===== src/rtl/rs_syndrome_calc.sv =====
// rs_syndrome_calc
// ----------------
// Reed-Solomon decoder front stage. Receives one codeword symbol per enabled
// clock (highest-degree coefficient first) and evaluates the received
// polynomial at check consecutive roots alpha^(genstart+i) with Horner's rule.
// Each accumulator has its own multiplier by a fixed root. With a constant
// operand, that multiplier reduces to an XOR network.
//
// Optional feature macro: RS_SYND_LEN_CHECK_EN
//   defined     -> a symbol counter flags codewords whose length is not n
//   not defined -> no counter, olen_err is tied to 0
//
// Ports
//   iclk      in   rising-edge clock
//   ireset_n  in   synchronous active-low reset (overrides iclkena)
//   iclkena   in   clock enable; 0 freezes every register
//   ival      in   idat valid
//   isop      in   first symbol of a codeword (qualified by ival)
//   ieop      in   last symbol of a codeword (qualified by ival)
//   idat      in   received symbol, m bits
//   oval      out  one-enabled-cycle pulse; osyn/ozero/olen_err are valid
//   osyn      out  syndrome vector, S_i in bits [i*m +: m]
//   ozero     out  every syndrome is zero
//   olen_err  out  codeword length differed from n
module rs_syndrome_calc #(
  parameter int m        = 8,
  parameter int irrpol   = 285,
  parameter int n        = 255,
  parameter int check    = 32,
  parameter int genstart = 0
) (
  input  logic               iclk,
  input  logic               ireset_n,
  input  logic               iclkena,
  input  logic               ival,
  input  logic               isop,
  input  logic               ieop,
  input  logic [m-1:0]       idat,
  output logic               oval,
  output logic [check*m-1:0] osyn,
  output logic               ozero,
  output logic               olen_err
);

  // The leading x^m term of the primitive polynomial is implicit in the shift.
  localparam logic [m-1:0] POLY = m'(irrpol);

  // Shift-and-add product in GF(2^m).
  function automatic logic [m-1:0] gf_mult(input logic [m-1:0] a,
                                           input logic [m-1:0] b);
    logic [m-1:0] p;
    logic [m-1:0] s;
    p = '0;
    s = a;
    for (int k = 0; k < m; k++) begin
      if (b[k]) p = p ^ s;
      s = {s[m-2:0], 1'b0} ^ (s[m-1] ? POLY : '0);
    end
    return p;
  endfunction

  // alpha^e by repeated multiplication by x; evaluated only at elaboration.
  function automatic logic [m-1:0] gf_alpha_pow(input int e);
    logic [m-1:0] r;
    r = m'(1);
    for (int k = 0; k < e; k++) r = gf_mult(r, m'(2));
    return r;
  endfunction

  // Reject parameter sets that cannot describe a valid RS code.
  if (n > (1 << m) - 1) begin : g_bad_n
    $error("rs_syndrome_calc: n exceeds 2^m-1");
  end
  if (check > n) begin : g_bad_check
    $error("rs_syndrome_calc: check exceeds n");
  end

  logic [check-1:0][m-1:0] r_acc;
  logic [check-1:0][m-1:0] w_acc_nxt;
  logic [check-1:0][m-1:0] r_syn;
  logic                    r_val;
  logic                    r_zero;
  logic                    w_zero_nxt;

  // Horner step per syndrome. A start-of-packet symbol replaces the old
  // accumulator, so an unterminated block is simply dropped.
  for (genvar gi = 0; gi < check; gi++) begin : g_syn
    localparam logic [m-1:0] ROOT = gf_alpha_pow((genstart + gi) % ((1 << m) - 1));
    assign w_acc_nxt[gi] = isop ? idat : (gf_mult(r_acc[gi], ROOT) ^ idat);
  end

  assign w_zero_nxt = (w_acc_nxt == '0);

  always_ff @(posedge iclk) begin
    if (!ireset_n) begin
      r_acc  <= '0;
      r_syn  <= '0;
      r_val  <= 1'b0;
      r_zero <= 1'b1;
    end else if (iclkena) begin
      r_val <= ival & ieop;
      if (ival) begin
        r_acc <= w_acc_nxt;
        // The output register is separate from the accumulators, so the
        // next codeword may start right after ieop while osyn stays put.
        if (ieop) begin
          r_syn  <= w_acc_nxt;
          r_zero <= w_zero_nxt;
        end
      end
    end
  end

  assign oval  = r_val;
  assign osyn  = r_syn;
  assign ozero = r_zero;

`ifdef RS_SYND_LEN_CHECK_EN
  // The counter must be able to hold n+1, where it saturates, so that
  // overlong blocks never wrap back to a legal length.
  localparam int             CW      = $clog2(n + 2);
  localparam logic [CW-1:0]  CNT_N   = CW'(n);
  localparam logic [CW-1:0]  CNT_SAT = CW'(n + 1);

  logic [CW-1:0] r_cnt;
  logic [CW-1:0] w_cnt_nxt;
  logic          r_len_err;

  assign w_cnt_nxt = isop ? CW'(1)
                   : ((r_cnt == CNT_SAT) ? r_cnt : (r_cnt + CW'(1)));

  always_ff @(posedge iclk) begin
    if (!ireset_n) begin
      r_cnt     <= '0;
      r_len_err <= 1'b0;
    end else if (iclkena && ival) begin
      r_cnt <= w_cnt_nxt;
      if (ieop) r_len_err <= (w_cnt_nxt != CNT_N);
    end
  end

  assign olen_err = r_len_err;
`else
  assign olen_err = 1'b0;
`endif

endmodule


===== config.mk =====
export PLATFORM = asap7
export DESIGN_NAME = rs_syndrome_calc
export DESIGN_NICKNAME = d
export VERILOG_FILES = /design/src/rtl/rs_syndrome_calc.sv
export SDC_FILE = /design/constraint.sdc
export NUM_CORES = 1
export LEC_CHECK = 0
export BUFFER_PORTS_ARGS = -buffer_cell BUFx4_ASAP7_75t_R
export CORE_MARGIN = 1.2
export CORE_UTILIZATION = 45
export CORNER = TC
export CTS_CLUSTER_DIAMETER = 5
export DETAILED_ROUTE_END_ITERATION = 10
export SLEW_MARGIN = 5
export SYNTH_ARGS = -nofsm -noshare
export SYNTH_HDL_FRONTEND = slang
export SYNTH_SLANG_ARGS = --single-unit

===== constraint.sdc =====
# times in ps, capacitances in fF
create_clock -name iclk -period 1120 [get_ports iclk]
set_input_delay 336 -clock iclk [delete_from_list [all_inputs] [get_ports iclk]]
set_output_delay 336 -clock iclk [all_outputs]
set_load 1 [all_outputs]

==> impl_metrics.ini <==
[outcome]
status = complete, but fails checks
violations = slew limit

[route]
initialDrtViolationCount = 652
vias = 29910
ant_nets = 0
drt_first_pass_iters = 4
remaining_drc_errors = 0
wire_per_inst_um = 3.172
routed_via_density = 7.962
drt-total-wl_mm = 11.91

[global_route]
grt.total_usage_pct = 12.10
grt_max_degree = 194
grt_pass1_vias = 26460
grt_overflow_total = 0
grt_first_pass_wirelength_mm = 17.02

[sta]
setup_viol = 0
slew-limit-headroom_pct = -9.878
rsz0062_at_grt = no
maxSlewViolCount = 76
tns_ps = 0
holdWs_ps = 75.66
period_needed_ps = 772.9
hold_viol = 0
clock.fmax_mhz = 1294
skew_ps = 13.32
worst_pin_slew_ps = 351.6
fin_crit_sh_pct = 69.00

[clock_tree]
cts_setup_buffers = 0
cts-htree-levels = 3
post_cts_resize_count = 0
hold_buffers = 0
cts_buffer_depth = 3
clk_pin_slew_ps = 11
cts_buffers = 89
cts_tree = built
clk_latency_ps = 113
cts.sinks = 514
root_buffer = BUFx8

[die]
dieArea_mm2 = 0.001142
fp.dieW_um = 33.80
die_h_um = 33.80
core_area_um2 = 972.5
initial_utilization_pct = 45.61
ios = 273
placementRows = 115

[final_layout]
final_cell_mix = 514 x DFFHQNx1, 509 x OA211x2, 486 x XNOR2x2
nets = 3407
n_antenna_cell = 0
drive_gt1_share_pct = 60.96
area_growth_pct = 14.82
final_common_cell = DFFHQNx1

[power_and_ir_drop]
powerDensity_mw_per_mm2 = 4360
ir_drop_mv = 1.705
p_int_mw = 1.611
p_leak_nw = 478.3
switching_power_uw = 609.1
power_mw = 2.221
swShare_pct = 27.43
combPwrFrac_pct = 23.8
p_seq_share_pct = 28.4
p_clk_share_pct = 47.9

[yosys]
ys_seq_area_share_pct = 33.79
synth_cell_types = 37
yosysWarnings = 1
postSynthNetCount = 3263
synth_area_um2 = 443.6
ys_ff_latch = 514
synthCells = 3249
syn_area_per_cell_um2 = 0.1365

[setup_path]
crit_fanout = 117
crit_type = primary input to register
start_kind = primary input
crit_path_end_kind = register
crit_arrival_ps = 866
required_ps = 1214

[placement]
hpwl_mm = 8.228
gp_congestion = 0.5875
portBuffers = 271

[worst_hold_path]
min_path_type = register to register

[job]
drv_cap = 0
==> area by class of cell <==
cell class / count / area, µm²
Clock buffer: 122 / 35.95
Clock inverter: 44 / 8.325
Fill cell: 4848 / 463.1
Inverter: 288 / 12.76
Multi-Input combinational cell: 2197 / 261.3
Sequential cell: 514 / 149.9
Tap cell: 288 / 8.398
Tie cell: 1 / 0.04374
Timing Repair Buffer: 302 / 32.66
==> worst paths after layout <==
check                   from         to  slack [ps]  cells past startpoint
setup / recovery     iclkena  osyn[238]         347                      8
hold / removal          oval       oval          76                      2
setup reg to reg  r_acc[192]      ozero         679                      9
hold reg to reg         oval       oval          76                      2
==> synth_stat cells (all sizes together) <==
cell      n  area, µm²
AND2    168      14.75
AND3     12      1.050
AND4     16      1.633
AND5      4     0.4666
AO21     17      1.487
AO22      4     0.5249
AO221     3     0.4520
AOI21     3     0.3499
AOI211    3     0.5249
AOI22     1     0.1458
BUF     249      19.65
DFFHQN  514      149.9
INV     288      12.70
NAND2   274      23.97
NAND3     1     0.1604
NOR2     65      5.686
NOR3     33      5.293
OA21     28      2.858
OA211   509      59.37
OA22      3     0.4374
OAI21    13      1.516
OR2     272      23.79
OR3      49      4.287
OR4      43      4.389
OR5       9      1.050
TIELO     1    0.04374
XNOR2   496      79.69
XOR2    171      27.42
==> metal layers <==
metal	global-route usage, %	wire, µm	up-vias
M7	0	0	-
M2	29.20	4808	16970
M1	-	-	10910
M6	0	0	0
M4	3.300	1098	289
M5	2.116	291	0
M3	24.22	5715	1731
==> registers in the layout, summed over array words and instances (netlist names) <==
register / count
osyn: 256
oval: 1
ozero: 1
r_acc: 256
==> kinds of logic (layout without fill, tap and decap cells) <==
kind of cell	count (synthesis)	count (layout)	synth area share, %
XOR/XNOR	667	667	24.15
AO/OA/AOI/OAI	584	584	15.25
other	1	1	0.009860
AND/OR/NAND/NOR	946	946	19.51
flip-flops	514	514	33.79
buffers and inverters	537	756	7.293
==> power by group through the flow <==
stage / clock network, mW / logic, mW / registers [mW]
2_1_floorplan: 0 / 0.436 / 0.636
3_3_place_gp: 0 / 0.520 / 0.642
3_5_place_dp: 0 / 0.521 / 0.643
4_1_cts: 1.07 / 0.524 / 0.630
5_1_grt: 1.09 / 0.544 / 0.632
6_report: 1.06 / 0.528 / 0.630
==> metrics by stage <==
step	area [µm²]	util [%]	std cells	setup slack, ps
global route	509.3	52.37	3756	371.2
detailed placement	463.3	47.64	3586	297.9
finish	509.3	52.37	3756	347.1
CTS	507.6	52.19	3752	415.3
global placement	463.3	47.64	3586	303.0
floorplan	443.6	-	3249	458.7
==> critical path, cell delays in order <==
cell     delay [ps]
BUFx4            30
AND2x2           59
NAND2x1          31
BUFx6f           36
BUFx10           70
BUFx24           54
OR3x1            56
OA211x2          37
No activity file was read; power rests on OpenSTA's default activity.
